--- config.mk ---
export PLATFORM = asap7
export DESIGN_NAME = versatile_mem_ctrl_fifo_sched
export DESIGN_NICKNAME = d
export VERILOG_FILES = /design/src/rtl/versatile_mem_ctrl_fifo_sched_pkg.sv /design/src/rtl/versatile_mem_ctrl_rr_arb.sv /design/src/rtl/versatile_mem_ctrl_fifo_sched.sv
export SDC_FILE = /design/constraint.sdc
export NUM_CORES = 1
export LEC_CHECK = 0
export ABC_AREA = 1
export ABC_CLOCK_PERIOD_IN_PS = 490
export BUFFER_PORTS_ARGS = -buffer_cell BUFx2_ASAP7_75t_R
export CORE_ASPECT_RATIO = 1.1
export CORE_MARGIN = 0.5
export CORE_UTILIZATION = 40
export CORNER = BC
export DETAILED_ROUTE_END_ITERATION = 8
export PLACE_DENSITY = 0.65
export SLEW_MARGIN = 25
export SYNTH_ARGS = -nofsm -noshare
export SYNTH_HDL_FRONTEND = slang
export SYNTH_SLANG_ARGS = --single-unit
--- constraint.sdc ---
# times in ps, capacitances in fF
create_clock -name i_sdram_clk -period 490 [get_ports i_sdram_clk]
set_input_delay 98 -clock i_sdram_clk [delete_from_list [all_inputs] [get_ports i_sdram_clk]]
set_output_delay 98 -clock i_sdram_clk [all_outputs]
set_load 3 [all_outputs]
--- src/rtl/versatile_mem_ctrl_fifo_sched_pkg.sv ---
// Shared definitions for the SDRAM-side FIFO scheduler: wishbone burst codes,
// egress address word layout, scheduler states and the burst length decode.
package versatile_mem_ctrl_fifo_sched_pkg;

    // Wishbone cycle type identifiers
    localparam logic [2:0] CTI_CLASSIC = 3'b000;
    localparam logic [2:0] CTI_CONST   = 3'b001;
    localparam logic [2:0] CTI_INC     = 3'b010;
    localparam logic [2:0] CTI_EOB     = 3'b111;

    // Wishbone burst type extensions
    localparam logic [1:0] BTE_LINEAR  = 2'b00;
    localparam logic [1:0] BTE_WRAP4   = 2'b01;
    localparam logic [1:0] BTE_WRAP8   = 2'b10;
    localparam logic [1:0] BTE_WRAP16  = 2'b11;

    // Address word field positions
    localparam int ADR_HI = 35;
    localparam int ADR_LO = 6;
    localparam int WE_BIT = 5;
    localparam int BTE_HI = 4;
    localparam int BTE_LO = 3;
    localparam int CTI_HI = 2;
    localparam int CTI_LO = 0;

    localparam int BUF_DEPTH = 16;

    // Packed view of the 36-bit egress address word, MSB first
    typedef struct packed {
        logic [ADR_HI-ADR_LO:0] adr;
        logic                   we;
        logic [BTE_HI-BTE_LO:0] bte;
        logic [CTI_HI-CTI_LO:0] cti;
    } adr_word_t;

    typedef enum logic [2:0] {
        S_IDLE,
        S_ADR,
        S_DEC,
        S_WFILL,
        S_CMD,
        S_WDATA,
        S_RDATA
    } sched_state_t;

    // Classic, end-of-burst and linear cycles are single beats; wrap bursts
    // take their length from BTE.
    function automatic logic [4:0] burst_len(input logic [2:0] cti, input logic [1:0] bte);
        if (cti == CTI_CLASSIC || cti == CTI_EOB || bte == BTE_LINEAR)
            return 5'd1;
        case (bte)
            BTE_WRAP4: return 5'd4;
            BTE_WRAP8: return 5'd8;
            default:   return 5'd16;
        endcase
    endfunction

endpackage

--- src/rtl/versatile_mem_ctrl_rr_arb.sv ---
// N-way round-robin arbiter: grants the first requester above the pointer,
// wrapping modulo N. Pure combinational.
module versatile_mem_ctrl_rr_arb #(
    parameter int NR_PORTS = 3,
    parameter int PORT_W   = 2
) (
    input  logic [0:NR_PORTS-1] i_req,
    input  logic [PORT_W-1:0]   i_ptr,
    output logic [0:NR_PORTS-1] o_grant,
    output logic [PORT_W-1:0]   o_idx
);

    logic [PORT_W-1:0] w_j;
    logic              w_found;

    // Scan ptr+1, ptr+2, ... ptr+N (mod N) and take the first request
    always_comb begin
        o_grant = '0;
        o_idx   = '0;
        w_found = 1'b0;
        w_j     = '0;
        for (int k = 1; k <= NR_PORTS; k++) begin
            w_j = PORT_W'((int'(i_ptr) + k) % NR_PORTS);
            if (!w_found && i_req[w_j]) begin
                w_found    = 1'b1;
                o_grant[w_j] = 1'b1;
                o_idx      = w_j;
            end
        end
    end

endmodule

--- src/rtl/versatile_mem_ctrl_fifo_sched.sv ---
// SDRAM-domain scheduler between the egress/ingress queue pair and the SDRAM
// core: picks a queue round-robin, decodes its address word, buffers write
// bursts, issues one command and steers read beats back to the right queue.
module versatile_mem_ctrl_fifo_sched
    import versatile_mem_ctrl_fifo_sched_pkg::*;
#(
    parameter int nr_of_wb_ports = 3,
    parameter int port_w         = 2
) (
    input  logic                      i_sdram_clk,
    input  logic                      i_sdram_rst,
    input  logic [0:nr_of_wb_ports-1] i_fifo_empty,
    input  logic [35:0]               i_fifo_dat,
    output logic [0:nr_of_wb_ports-1] o_fifo_re,
    output logic                      o_fifo_rd_adr,
    output logic                      o_fifo_rd_data,
    input  logic [0:nr_of_wb_ports-1] i_ingress_full,
    output logic                      o_fifo_wr,
    output logic [0:nr_of_wb_ports-1] o_fifo_we,
    output logic [31:0]               o_fifo_dat,
    output logic                      o_cmd_valid,
    input  logic                      i_cmd_ready,
    output logic                      o_cmd_we,
    output logic [29:0]               o_cmd_adr,
    output logic [1:0]                o_cmd_bte,
    output logic [4:0]                o_cmd_len,
    output logic [port_w-1:0]         o_cmd_port,
    input  logic                      i_wr_req,
    output logic                      o_wr_valid,
    output logic [31:0]               o_wr_dat,
    input  logic                      i_rd_valid,
    input  logic [31:0]               i_rd_dat
);

    sched_state_t                r_state, w_next;
    logic [port_w-1:0]           r_ptr, r_grant;
    logic [4:0]                  r_popped, r_cap, r_beats;
    logic                        r_pop_d;
    logic [31:0]                 r_buf [BUF_DEPTH];
    logic                        r_cmd_we;
    logic [29:0]                 r_cmd_adr;
    logic [1:0]                  r_cmd_bte;
    logic [4:0]                  r_cmd_len;
    logic [port_w-1:0]           r_cmd_port;
    logic                        r_wr_valid;
    logic [31:0]                 r_wr_dat;
    logic                        r_fifo_wr;
    logic [0:nr_of_wb_ports-1]   r_fifo_we;
    logic [31:0]                 r_fifo_dat;

    logic [0:nr_of_wb_ports-1]   w_req, w_arb_grant, w_grant_oh;
    logic [port_w-1:0]           w_arb_idx;
    logic                        w_arb_valid;
    adr_word_t                   w_dec;
    logic                        w_rd_adr, w_rd_data, w_cmd_valid, w_wbeat, w_rbeat;

    assign w_req       = ~i_fifo_empty;
    assign w_arb_valid = |w_arb_grant;
    assign w_dec       = adr_word_t'(i_fifo_dat);

    versatile_mem_ctrl_rr_arb #(
        .NR_PORTS (nr_of_wb_ports),
        .PORT_W   (port_w)
    ) u_arb (
        .i_req    (w_req),
        .i_ptr    (r_ptr),
        .o_grant  (w_arb_grant),
        .o_idx    (w_arb_idx)
    );

    // One-hot of the latched grant, used for both egress pops and ingress writes
    always_comb begin
        w_grant_oh          = '0;
        w_grant_oh[r_grant] = 1'b1;
    end

    // Next state and per-state strobes
    always_comb begin
        w_next      = r_state;
        w_rd_adr    = 1'b0;
        w_rd_data   = 1'b0;
        w_cmd_valid = 1'b0;
        w_wbeat     = 1'b0;
        w_rbeat     = 1'b0;
        case (r_state)
            S_IDLE:  if (w_arb_valid) w_next = S_ADR;
            S_ADR: begin
                w_rd_adr = 1'b1;
                w_next   = S_DEC;
            end
            S_DEC:   w_next = w_dec.we ? S_WFILL : S_CMD;
            S_WFILL: begin
                w_rd_data = (r_popped < r_cmd_len) && !i_fifo_empty[r_grant];
                if (r_cap == r_cmd_len) w_next = S_CMD;
            end
            S_CMD: begin
                // Reads wait for room in the target ingress queue before asking
                w_cmd_valid = r_cmd_we || !i_ingress_full[r_grant];
                if (w_cmd_valid && i_cmd_ready)
                    w_next = r_cmd_we ? S_WDATA : S_RDATA;
            end
            S_WDATA: begin
                w_wbeat = i_wr_req && (r_beats < r_cmd_len);
                if (w_wbeat && (r_beats + 5'd1 == r_cmd_len)) w_next = S_IDLE;
            end
            S_RDATA: begin
                w_rbeat = i_rd_valid;
                if (w_rbeat && (r_beats + 5'd1 == r_cmd_len)) w_next = S_IDLE;
            end
            default: w_next = S_IDLE;
        endcase
    end

    // State, burst bookkeeping and registered data-path outputs
    always_ff @(posedge i_sdram_clk or posedge i_sdram_rst) begin
        if (i_sdram_rst) begin
            r_state    <= S_IDLE;
            r_ptr      <= port_w'(nr_of_wb_ports - 1);
            r_grant    <= '0;
            r_popped   <= '0;
            r_cap      <= '0;
            r_beats    <= '0;
            r_pop_d    <= 1'b0;
            r_cmd_we   <= 1'b0;
            r_cmd_adr  <= '0;
            r_cmd_bte  <= '0;
            r_cmd_len  <= '0;
            r_cmd_port <= '0;
            r_wr_valid <= 1'b0;
            r_wr_dat   <= '0;
            r_fifo_wr  <= 1'b0;
            r_fifo_we  <= '0;
            r_fifo_dat <= '0;
        end else begin
            r_state <= w_next;
            r_pop_d <= w_rd_data;
            case (r_state)
                S_IDLE: if (w_arb_valid) r_grant <= w_arb_idx;
                S_DEC: begin
                    r_cmd_we   <= w_dec.we;
                    r_cmd_adr  <= w_dec.adr;
                    r_cmd_bte  <= w_dec.bte;
                    r_cmd_len  <= burst_len(w_dec.cti, w_dec.bte);
                    r_cmd_port <= r_grant;
                    r_popped   <= '0;
                    r_cap      <= '0;
                    r_beats    <= '0;
                end
                S_WFILL: begin
                    if (w_rd_data) r_popped <= r_popped + 5'd1;
                    if (r_pop_d)   r_cap    <= r_cap + 5'd1;
                end
                S_WDATA, S_RDATA: begin
                    if (w_wbeat || w_rbeat) r_beats <= r_beats + 5'd1;
                    if (w_next == S_IDLE)   r_ptr   <= r_grant;
                end
                default: ;
            endcase
            r_wr_valid <= w_wbeat;
            if (w_wbeat) r_wr_dat <= r_buf[r_beats[3:0]];
            r_fifo_wr  <= w_rbeat;
            r_fifo_we  <= w_rbeat ? w_grant_oh : '0;
            if (w_rbeat) r_fifo_dat <= i_rd_dat;
        end
    end

    // Write burst buffer; a word lands here the cycle after its pop
    always_ff @(posedge i_sdram_clk) begin
        if (r_pop_d) r_buf[r_cap[3:0]] <= i_fifo_dat[31:0];
    end

    assign o_fifo_rd_adr  = w_rd_adr;
    assign o_fifo_rd_data = w_rd_data;
    assign o_fifo_re      = (w_rd_adr || w_rd_data) ? w_grant_oh : '0;
    assign o_cmd_valid    = w_cmd_valid;
    assign o_cmd_we       = r_cmd_we;
    assign o_cmd_adr      = r_cmd_adr;
    assign o_cmd_bte      = r_cmd_bte;
    assign o_cmd_len      = r_cmd_len;
    assign o_cmd_port     = r_cmd_port;
    assign o_wr_valid     = r_wr_valid;
    assign o_wr_dat       = r_wr_dat;
    assign o_fifo_wr      = r_fifo_wr;
    assign o_fifo_we      = r_fifo_we;
    assign o_fifo_dat     = r_fifo_dat;

endmodule

==> results of run 1 <==
critical path: cells and delay by family, from the launching register on:
family | cells | cell delay [ps]
buffers and inverters | 2 | 44
AO/OA/AOI/OAI | 3 | 72
AND/OR/NAND/NOR | 2 | 43
flip-flops | 1 | 50
layout make-up:
| class | count | area (um2) | share of cell area |
|---|---|---|---|
| Sequential cell | 643 | 199 | 0.431 |
| Clock inverter | 7 | 0.787 | 0.00170 |
| Multi-Input combinational cell | 2126 | 200 | 0.432 |
| Inverter | 348 | 15.4 | 0.0332 |
| Tap cell | 318 | 9.27 | 0.0201 |
| Clock buffer | 54 | 13.0 | 0.0282 |
| Timing Repair Buffer | 233 | 19.4 | 0.0420 |
| Tie cell | 132 | 5.77 | 0.0125 |
synthesized netlist by cell type (3+ instances only):
library cell  instances
XOR2x2                4
NAND3x1               6
NOR2x2                3
DFFHQNx1            512
OA21x2              365
AND3x1              329
NAND2x1             407
OR4x1               119
NOR3x1                3
NAND2x2               5
INVx1               344
BUFx2               265
BUFx4f                3
AO22x1                3
AND2x2               13
AOI221x1              3
BUFx3                 3
AOI21x1              18
NOR2x1              318
OAI22x1              32
AO32x1                6
AO21x1              456
DFFASRHQNx1         131
OAI21x1              27
final timing paths:
check | endpoint | slack, ps
worst max-delay path | o_fifo_re[1] | 106
worst min-delay path | o_cmd_bte[1] | 39
worst max register to register | o_wr_dat[17] | 158
worst min register to register | o_cmd_bte[1] | 39
max in group asynchronous | o_wr_dat[0] | 313
min in group asynchronous | o_fifo_dat[9] | 55
stage by stage:
step,area [um2],cells
2_1_floorplan,439,3522
3_3_place_gp,448,3798
3_5_place_dp,448,3800
4_1_cts,462,3861
5_1_grt,462,3861
6_report,462,3861
sequential cells by signal (all words and copies together) (netlist names), 3 cells and up:
name,count
r_beats,5
o_cmd_adr,30
o_fifo_dat,32
r_popped,5
o_fifo_we,3
r_cap,5
r_buf,512
o_cmd_len,4
r_state,3
o_wr_dat,32
cell usage in the layout, fill, tap and decap left out, types with 18 or more instances in the layout:
master       instances
AO21x1             456
BUFx2              202
NAND2x1            391
OAI21x1             27
OA21x2             365
DFFASRHQNx1        131
AND3x1             329
BUFx6f              23
TIEHIx1            131
NAND2x2             21
OAI22x1             32
AOI21x1             18
INVx1              343
BUFx16f             34
OR4x1              119
NOR2x1             318
DFFHQNx1           512
kinds of logic after synthesis:
group	synth area share
AND/OR/NAND/NOR	0.251
adder cells (fa/ha/maj)	0.000303
other	0.000202
buffers and inverters	0.0820
AO/OA/AOI/OAI	0.206
XOR/XNOR	0.00148
flip-flops	0.459
routing by layer:
metal	track usage	vias up	routed length, um
M1	-	11300	-
M2	0.255	17100	4020
M3	0.223	1801	5180
M4	0.0167	255	922
M5	0.0172	6	258
M6	0.000665	2	7
M7	0	-	0
report_power, final:
part | internal, uW | leakage (uW) | switching [uW]
clock | 738 | 0.0131 | 708
sequential | 2400 | 0.0969 | 171
combinational | 1160 | 0.165 | 1410
==> results by group, run 1 <==
Finish
  – Final Util: 0.430
  – Nets: 3,597
  – Share of cells above drive strength 1: 0.200
  – # diodes: 0
  – Layout area overhead: 6.67%
  – Fillers: 5,407

Placed design
  – Post-DP HPWL: between 5 and 6 mm
  – Setup WS pre-CTS: 162 ps
  – Gp weighted congestion: between 0.5 and 0.6
  – Port Buffers: 192

Timing
  – Minimum clock period: 384 ps
  – Worst slew pin tran: 256 ps
  – Final hold violation count: 0
  – Fin Clk Skew: 8.73 ps
  – Final worst slack: 106 ps
  – Hold WS: 39.4 ps
  – RSZ-0062 raised after global routing: no
  – Slew Viols, Final: 0
  – Final Cycle Share: 0.785
  – Max-slew headroom: 0.199
  – Final setup viols: 0
  – FMAX: 2.60 GHz
  – Final setup TNS: 0 ps

CTS
  – CTS max path bufs: 3
  – Worst-Skew Late Latency: between 70 and 80 ps
  – Num CTS Buffers: 34
  – H-tree depth: 2
  – CTS tree: done
  – Root buf cell: BUFx8
  – Post-CTS Resized: 0
  – Clock-pin transition on the worst setup and hold timing paths: 21 ps
  – # Post-CTS Setup Buffers: 0
  – Hold buffers post-CTS: 0
  – CTS Sinks: 643

Detailed routing
  – Mean number of vias per cell: 7.89
  – WL/cell: 2.69 um
  – Initial DRC Count: 700
  – DRT Pass-1 Iters: 4
  – Routed WL: roughly 10 mm
  – Via count: 30,500
  – Residual DRC count: 0
  – Post-route ant nets: 0

Power and ir drop
  – PD cells: 14,300 nW/um2
  – Peak VDD IR: approximately 0.0069 V
  – LEAKAGE: approximately 0.28 uW
  – Total power: 6590 uW

Min path
  – Worst hold stages: 1
  – Worst min path class: reg -> reg
  – Min-delay src: o_cmd_bte[1]

Floorplanning
  – Die Span Y: 35.5 um
  – Die ar.: 1150 um2
  – # IOs: 194
  – Die width: between 30 and 40 um
  – Core area: 1070 um2
  – Initial core utilization: 0.403
  – Row cnt: 127

Global routing
  – GR Overflow Total: 0
  – Global Route Usage Sum: 0.106
  – Largest net degree at the start of global routing: 136
  – Vias in the first global route: 26,700
  – First-pass GRT wire length: around 15 mm

Critical path
  – Reg2reg path depth: 9
  – CP max stage cell: DFFASRHQNx1
  – Worst setup startpoint: r_grant[1]
  – Crit-path max cell delay: 50 ps
  – CP Max Fanout: 7
  – Kind of critical path: reg -> out
  – Reg2reg start: r_beats[1]
  – Worst Path Arrival: 287 ps
  – Critical path startpoint category: flop
  – Crit. End Element: primary output
  – CP Data Required Time: 392 ps
  – CP cell instances: INVx1 -> NOR2x1 -> AOI221x1 -> OA211x2 -> AO21x1 -> AND2x2 -> BUFx2

Synth
  – Yosys cell types: 36
  – Synth Area per Inst: between 0.1 and 0.15 um2
  – Seq/Total Area, Yosys: 0.459
  – Synthesized area: ~430 um2
  – Async SR Flop Fraction: 0.204
  – Synth warn: 1
  – Dominant cell type by area after synthesis: DFFHQNx1
  – Cells after Synth: 3,392
  – Top cell type's share of synthesized area: 0.345
  – Dominant cells by area after synthesis: DFFHQNx1 34%, DFFASRHQNx1 11%, AO21x1 9.2%
  – Synth Register Bits: 643
  – Main synth FF type: DFFHQNx1

Run
  – Max cap viols: 0

Run status
  – Status: finished, final reports clean
(Power assumes the default switching activity.)
==> run 2, diff against run 1 <==
--- a/config.mk
+++ b/config.mk
@@ -5,15 +5,15 @@
 export SDC_FILE = /design/constraint.sdc
 export NUM_CORES = 1
 export LEC_CHECK = 0
-export ABC_AREA = 1
-export ABC_CLOCK_PERIOD_IN_PS = 490
+export ABC_AREA = 0
+export ABC_CLOCK_PERIOD_IN_PS = 320
 export BUFFER_PORTS_ARGS = -buffer_cell BUFx2_ASAP7_75t_R
 export CORE_ASPECT_RATIO = 1.1
 export CORE_MARGIN = 0.5
 export CORE_UTILIZATION = 40
 export CORNER = BC
 export DETAILED_ROUTE_END_ITERATION = 8
-export PLACE_DENSITY = 0.65
+export PLACE_DENSITY = 0.68
 export SLEW_MARGIN = 25
 export SYNTH_ARGS = -nofsm -noshare
 export SYNTH_HDL_FRONTEND = slang
==> constraint.sdc (replaced) <==
# times in ps, capacitances in fF
create_clock -name i_sdram_clk -period 320 [get_ports i_sdram_clk]
set_input_delay 64 -clock i_sdram_clk [delete_from_list [all_inputs] [get_ports i_sdram_clk]]
set_output_delay 64 -clock i_sdram_clk [all_outputs]
set_load 3 [all_outputs]
==> results by group, run 2 <==
Critical path
  – Critical path startpoint category: flop (unchanged)
  – Crit. End Element: primary output (unchanged)
  – CP Data Required Time: 256 ps (was 392 ps)
  – Most frequent CP cell: INVx2
  – Crit-path max cell delay: 49 ps (was 50 ps)
  – CP Max Fanout: 3 (was 7)
  – CP bufs+invs: 3 (was 2)
  – CP cell instances: INVx2 -> AND3x4 -> OA211x2 -> NAND3x2 -> INVx2 -> OR2x2 -> AND2x2 -> BUFx6f (was INVx1 -> NOR2x1 -> AOI221x1 -> OA211x2 -> AO21x1 -> AND2x2 -> BUFx2)
  – Family with the most delay on the worst path: simple AND/OR/NAND/NOR gates (was compound AO/OA/AOI/OAI gates)
  – CP max stage cell: DFFASRHQNx1 (unchanged)
  – Kind of critical path: reg -> out (unchanged)
  – Worst Path Arrival: 264 ps (was 287 ps)

CTS
  – Clock-pin transition on the worst setup and hold timing paths: 25 ps (was 21 ps)
  – Worst-Skew Late Latency: 83 ps (was 74 ps)
  – CTS tree: done (unchanged)
  – Root buf cell: BUFx8 (unchanged)
  – CTS Sinks: 643 (unchanged)
  – Num CTS Buffers: 30 (was 34)
  – H-tree depth: 1 (was 2)
  – CTS max path bufs: 3 (unchanged)

Floorplanning
  – Die ar.: 1110 um2 (was 1150 um2)
  – Core area: 1040 um2 (was 1070 um2)
  – Initial core utilization: 0.402 (was 0.403)
  – Die width: 31.8 um (was 32.4 um)
  – Row cnt: 125 (was 127)
  – # IOs: 194 (unchanged)
  – Die Span Y: 34.9 um (was 35.5 um)

Detailed routing
  – Mean number of vias per cell: 7.99 (was 7.89)
  – Via count: 28,300 (was 30,500)
  – Post-route ant nets: 0 (unchanged)
  – Residual DRC count: 0 (unchanged)
  – WL/cell: 2.72 um (was 2.69 um)
  – Initial DRC Count: 681 (was 700)
  – DRT Pass-1 Iters: 4 (unchanged)
  – Routed WL: 9.65 mm (was 10.4 mm)

Synth
  – Synth Register Bits: 643 (unchanged)
  – Cells after Synth: 3,010 (was 3,392)
  – Simple-gate share of the synthesized area: 0.179 (was 0.251)
  – Main synth FF type: DFFHQNx1 (unchanged)
  – Dominant cells by area after synthesis: DFFHQNx1 36%, OA21x2 14%, DFFASRHQNx1 12% (was DFFHQNx1 34%, DFFASRHQNx1 11%, AO21x1 9.2%)
  – Dominant cell type by area after synthesis: DFFHQNx1 (unchanged)
  – Seq/Total Area, Yosys: 0.477 (was 0.459)
  – Synth warn: 1 (unchanged)
  – Most common cell in the netlist: OA21x2 (was DFFHQNx1)
  – Async SR Flop Fraction: 0.204 (unchanged)
  – Post-synthesis xor/xnor area fraction: 0.00273 (was 0.00148)
  – Post-synthesis compound-gate area fraction: 0.276 (was 0.206)
  – Largest family of logic cells by synthesized area: compound AO/OA/AOI/OAI gates (was simple AND/OR/NAND/NOR gates)
  – Synthesized area: 417 um2 (was 433 um2)
  – Top cell type's share of synthesized area: 0.358 (was 0.345)
  – Post-synthesis adder-cell area fraction: 0 (was 0.000303)
  – Synth cell count leaders: 571 x OA21x2, 512 x DFFHQNx1, 479 x NAND2x1 (was 512 x DFFHQNx1, 456 x AO21x1, 407 x NAND2x1)
  – Synth Area per Inst: 0.138 um2 (was 0.128 um2)
  – Yosys cell types: 38 (was 36)

Run
  – Max cap viols: 0 (unchanged)

Placed design
  – Post-DP HPWL: 6.04 mm (was 5.88 mm)
  – Gp weighted congestion: 0.569 (was 0.575)
  – Port Buffers: 192 (unchanged)
  – Placed insts: 3,468 (was 3,800)

Finish
  – Largest register FFs: 512 (unchanged)
  – Layout area overhead: 8.43% (was 6.67%)
  – # diodes: 0 (unchanged)
  – Fillers: 4,880 (was 5,407)
  – Commonest non-fill, non-tap cell in the layout: OA21x2 (was DFFHQNx1)
  – Non-Filler Instances: 3,546 (was 3,861)
  – Nets: 3,288 (was 3,597)
  – Share of cells above drive strength 1: 0.379 (was 0.200)
  – Commonest cells after routing, fill and taps aside: 571 x OA21x2, 512 x DFFHQNx1, 479 x NAND2x1, 292 x AO21x1, 199 x BUFx2 (was 512 x DFFHQNx1, 456 x AO21x1, 391 x NAND2x1, 365 x OA21x2, 343 x INVx1)

Global routing
  – Global Route Usage Sum: 0.101 (was 0.106)
  – Largest net degree at the start of global routing: 74 (was 136)
  – Vias in the first global route: 24,400 (was 26,700)
  – First-pass GRT wire length: 14.2 mm (was 15.3 mm)
  – GR Overflow Total: 0 (unchanged)

Run status
  – Violated checks: negative setup slack
  – Status: finished, violations left (was finished, final reports clean)

Min path
  – Worst min path class: in -> reg (was reg -> reg)

Timing
  – Fin Clk Skew: 11.9 ps (was 8.73 ps)
  – Final setup viols: 3 (was 0)
  – RSZ-0062 raised after global routing: yes (was no)
  – Minimum clock period: 328 ps
  – FMAX: 3.04 GHz
  – Hold WS: 3.79 ps (was 39.4 ps)
  – Final Cycle Share: 1.03
  – Worst slew pin tran: 139 ps (was 256 ps)
  – Final worst slack: -8.46 ps (was 106 ps)
  – Max-slew headroom: 0.565 (was 0.199)
  – Final hold violation count: 0 (unchanged)
  – Slew Viols, Final: 0 (unchanged)

Power and ir drop
  – Peak VDD IR: 0.00762 V (was 0.00692 V)
  – LEAKAGE: 0.292 uW (was 0.275 uW)
  – PD cells: 20,800 nW/um2 (was 14,300 nW/um2)
-- run 2: metrics by stage --
stage	setup TNS (ps)	worst slack (ps)	power [uW]	instance area, um2	util
floorplan	0	47.9	6510	423	-
global placement	0	36.4	7140	436	0.420
detailed placement	0	34.0	7160	436	0.420
CTS	-36.5	-12.3	9380	452	0.436
global route	-53.1	-18.1	9600	452	0.436
finish	-24.0	-8.46	9380	452	0.436
-- run 2: cells by family (layout without fill, tap and decap cells) --
logic type             count (synthesis)  in the layout
AO/OA/AOI/OAI                       1088           1088
XOR/XNOR                               7              7
buffers and inverters                421            514
flip-flops                           643            643
other                                  2            132
AND/OR/NAND/NOR                      849            849
-- run 2: layout make-up --
cell class                 count  area [um2]  share of cell area
timing repair buffer         316        26.7              0.0591
inverter                     142        6.47              0.0143
multi-input combinational   1944         191               0.423
clock inverter                 9       0.700             0.00155
clock buffer                  47        13.1              0.0291
tap                          313        9.13              0.0202
tie                          132        5.77              0.0128
sequential                   643         199               0.440
-- run 2: final timing paths --
check                               startpoint             to  slack, ps  depth (start not counted)
worst max-delay path                r_state[0]   o_fifo_re[1]         -8                          8
worst min-delay path            i_fifo_dat[35]  o_cmd_adr[29]          4                          3
worst max register to register      r_beats[0]   o_wr_dat[16]         33                          8
worst min register to register    o_wr_dat[30]   o_wr_dat[30]         40                          1
max in group asynchronous          i_sdram_rst    o_wr_dat[9]        208                          5
min in group asynchronous          i_sdram_rst  o_cmd_adr[13]         14                          4
-- run 2: report_power, final --
| group | internal, uW | switching [uW] |
|---|---|---|
| logic | 1660 | 1610 |
| clock network | 1180 | 1060 |
| registers | 3640 | 234 |
-- run 2: metal layers --
| metal | global-route usage | up-vias | wire length [um] |
|---|---|---|---|
| M1 | - | 10500 | - |
| M3 | 0.211 | 1572 | 4790 |
| M4 | 0.0151 | 141 | 946 |
| M2 | 0.248 | 16100 | 3740 |
| M6 | 0 | 0 | 0 |
| M5 | 0.0138 | 0 | 167 |
| M7 | 0 | - | 0 |
-- run 2: timing repair --
action	in CTS	in global routing
setup buffers	14	3
resized for setup	13	1
hold endpoints to repair	18	0
setup endpoints to repair	4	4
hold buffers	5	0
pin swaps	5	1
-- run 2: worst reg2reg max path, stage delays in order (launching register included) --
cell and delay (ps):
DFFASRHQNx1 77, AND2x2 35, AO222x2 31, OAI21x1 11, OR3x1 19, INVx2 22
BUFx3 39, OAI21x1 17, OA21x2 17
==> run 3, diff against run 2 <==
--- a/config.mk
+++ b/config.mk
@@ -13,6 +13,7 @@
 export CORE_UTILIZATION = 40
 export CORNER = BC
 export DETAILED_ROUTE_END_ITERATION = 8
+export HOLD_SLACK_MARGIN = 5.0
 export PLACE_DENSITY = 0.68
 export SLEW_MARGIN = 25
 export SYNTH_ARGS = -nofsm -noshare
==> results by group, run 3 (synthesis gave the netlist of run 2 again) <==
Floorplanning
  – # IOs: 194 (unchanged)
  – Initial core utilization: 0.402 (unchanged)
  – Die Span Y: 34.9 um (unchanged)
  – Core area: 1040 um2 (unchanged)
  – Die width: 31.8 um (unchanged)
  – Row cnt: 125 (unchanged)
  – Die ar.: 1110 um2 (unchanged)

Global routing
  – Busiest grt layer: M2 (unchanged)
  – Largest net degree at the start of global routing: 74 (unchanged)
  – M2 Use GR: 0.249 (was 0.248)
  – GR Layer Usage M3: 0.212 (was 0.211)
  – Vias in the first global route: 24,400 (about the same)
  – Global Route Usage Sum: 0.101 (about the same)
  – First-pass GRT wire length: 14.2 mm (about the same)
  – GR Overflow Total: 0 (unchanged)
  – M4 GRT Util: 0.0150 (was 0.0151)

Run
  – Max cap viols: 0 (unchanged)

CTS
  – Num CTS Buffers: 30 (unchanged)
  – CTS max path bufs: 3 (unchanged)
  – Worst-Skew Late Latency: 83 ps (about the same)
  – CTS Sinks: 643 (unchanged)
  – CTS tree: done (unchanged)
  – H-tree depth: 1 (unchanged)
  – Clock-pin transition on the worst setup and hold timing paths: 25 ps (about the same)
  – Root buf cell: BUFx8 (unchanged)

Run status
  – Status: finished, violations left (unchanged)
  – Violated checks: negative setup slack (unchanged)

Power and ir drop
  – Peak VDD IR: 0.00763 V (was 0.00762 V)
  – PD cells: 20,700 nW/um2 (was 20,800 nW/um2)
  – LEAKAGE: 0.293 uW (was 0.292 uW)

Timing
  – Final setup TNS: -23.7 ps (was -24.0 ps)
  – Final Cycle Share: 1.03 (about the same)
  – Minimum clock period: 328 ps (about the same)
  – RSZ-0062 raised after global routing: yes (unchanged)
  – Final worst slack: -8.41 ps (was -8.46 ps)
  – Final setup viols: 3 (unchanged)
  – Worst slew pin tran: 143 ps (was 139 ps)
  – Fin Clk Skew: 11.7 ps (was 11.9 ps)
  – Hold WS: 9.86 ps (was 3.79 ps)
  – Max-slew headroom: 0.555 (was 0.565)
  – Slew Viols, Final: 0 (unchanged)
  – FMAX: 3.04 GHz (about the same)
  – Final hold violation count: 0 (unchanged)

Placed design
  – Post-DP HPWL: 6.04 mm (unchanged)
  – Gp weighted congestion: 0.569 (unchanged)
  – Setup WS pre-CTS: 34.0 ps (unchanged)
  – DP Area: 436 um2 (unchanged)
  – Port Buffers: 192 (unchanged)
  – Placed insts: 3,468 (unchanged)

Detailed routing
  – Routed WL: 9.66 mm (was 9.65 mm)
  – Mean number of vias per cell: 8.00 (was 7.99)
  – Routed length on M2: 3.75 mm (was 3.74 mm)
  – Via count: 28,500 (was 28,300)
  – Initial DRC Count: 641 (was 681)
  – Residual DRC count: 0 (unchanged)
  – M3 Wirelength: 4.81 mm (was 4.79 mm)
  – WL/cell: 2.72 um (about the same)
  – Post-route ant nets: 0 (unchanged)
  – M4 Wirelength: 937 um (was 946 um)
  – DRT Pass-1 Iters: 4 (unchanged)

Finish
  – Nets: 3,298 (was 3,288)
  – Share of cells above drive strength 1: 0.381 (was 0.379)
  – Fillers: 4,870 (was 4,880)
  – Largest register FFs: 512 (unchanged)
  – Commonest cells after routing, fill and taps aside: 571 x OA21x2, 512 x DFFHQNx1, 479 x NAND2x1, 292 x AO21x1, 209 x BUFx2 (was 571 x OA21x2, 512 x DFFHQNx1, 479 x NAND2x1, 292 x AO21x1, 199 x BUFx2)
  – Final Cell Area: 453 um2 (was 452 um2)
  – Layout area overhead: 8.61% (was 8.43%)
  – # diodes: 0 (unchanged)
  – Commonest non-fill, non-tap cell in the layout: OA21x2 (unchanged)
  – Non-Filler Instances: 3,556 (was 3,546)

Critical path
  – CP bufs+invs: 3 (unchanged)
  – Critical path startpoint category: flop (unchanged)
  – Crit. End Element: primary output (unchanged)
  – Most frequent CP cell: INVx2 (unchanged)
  – Kind of critical path: reg -> out (unchanged)
  – Crit-path max cell delay: 49 ps (about the same)
  – CP Data Required Time: 256 ps (about the same)
  – CP cell instances: INVx2 -> AND3x4 -> OA211x2 -> NAND3x2 -> INVx2 -> OR2x2 -> AND2x2 -> BUFx6f (unchanged)
  – CP max stage cell: DFFASRHQNx1 (unchanged)
  – Worst Path Arrival: 264 ps (about the same)
  – CP Max Fanout: 3 (unchanged)
  – Family with the most delay on the worst path: simple AND/OR/NAND/NOR gates (unchanged)

Min path
  – Worst min path class: in -> reg (unchanged)
-- run 3: cell count changes in the layout (fill, tap and decap cells not counted) --
| cell | delta |
|---|---|
| BUFx2 | +10 |
-- run 3: repair_timing --
action                     4_1_cts  5_1_grt
pin swaps                        5        1
setup buffers                   14        3
resized for setup               13        1
hold buffers                    15        0
setup endpoints to repair        4        4
hold endpoints to repair        29        0
-- run 3: path summary, 6_finish.rpt --
path,slack [ps],depth (start not counted),start,to
setup / recovery,-8,8,r_state[0],o_fifo_re[1]
hold / removal,10,3,i_rd_dat[7],o_fifo_dat[7]
setup reg to reg,34,8,r_beats[0],o_wr_dat[16]
hold reg to reg,40,1,o_wr_dat[30],o_wr_dat[30]
max in group asynchronous,206,5,i_sdram_rst,o_wr_dat[8]
min in group asynchronous,14,4,i_sdram_rst,o_cmd_adr[13]
-- run 3: where the power goes --
group / leakage (uW) / switching [uW] / internal (uW)
clock network: 0.0136 / 1060 / 1180
registers: 0.0997 / 236 / 3640
logic: 0.179 / 1610 / 1660
-- run 3: layout make-up --
type                       instances  area (um2)  area share
tie                              132        5.77      0.0128
timing repair buffer             326        27.4      0.0606
clock inverter                     9       0.700     0.00155
inverter                         142        6.47      0.0143
tap                              313        9.13      0.0202
multi-input combinational       1944         191       0.422
clock buffer                      47        13.1      0.0290
sequential                       643         199       0.440
-- run 3: worst register-to-register path, delay by kind of cell (launching register included) --
kind                   cells  stage delay (ps)
DFF                        1               78
AOI/OAI and AO/OA          4               76
and+or+nand+nor            2               54
buffers and inverters      2               62
-- run 3: through the flow --
stage                     utilization  power [uW]
final                           0.437        9390
after global routing            0.437        9610
after CTS                       0.436        9380
after detailed placement        0.420        7160
after global placement          0.420        7140
after floorplan                     -        6510
-- run 3: layer usage --
metal / up-vias / share of wire
M7: - / 0
M6: 0 / 0
M5: 0 / 0.017
M4: 146 / 0.097
M3: 1586 / 0.50
M2: 16200 / 0.39
M1: 10500 / -
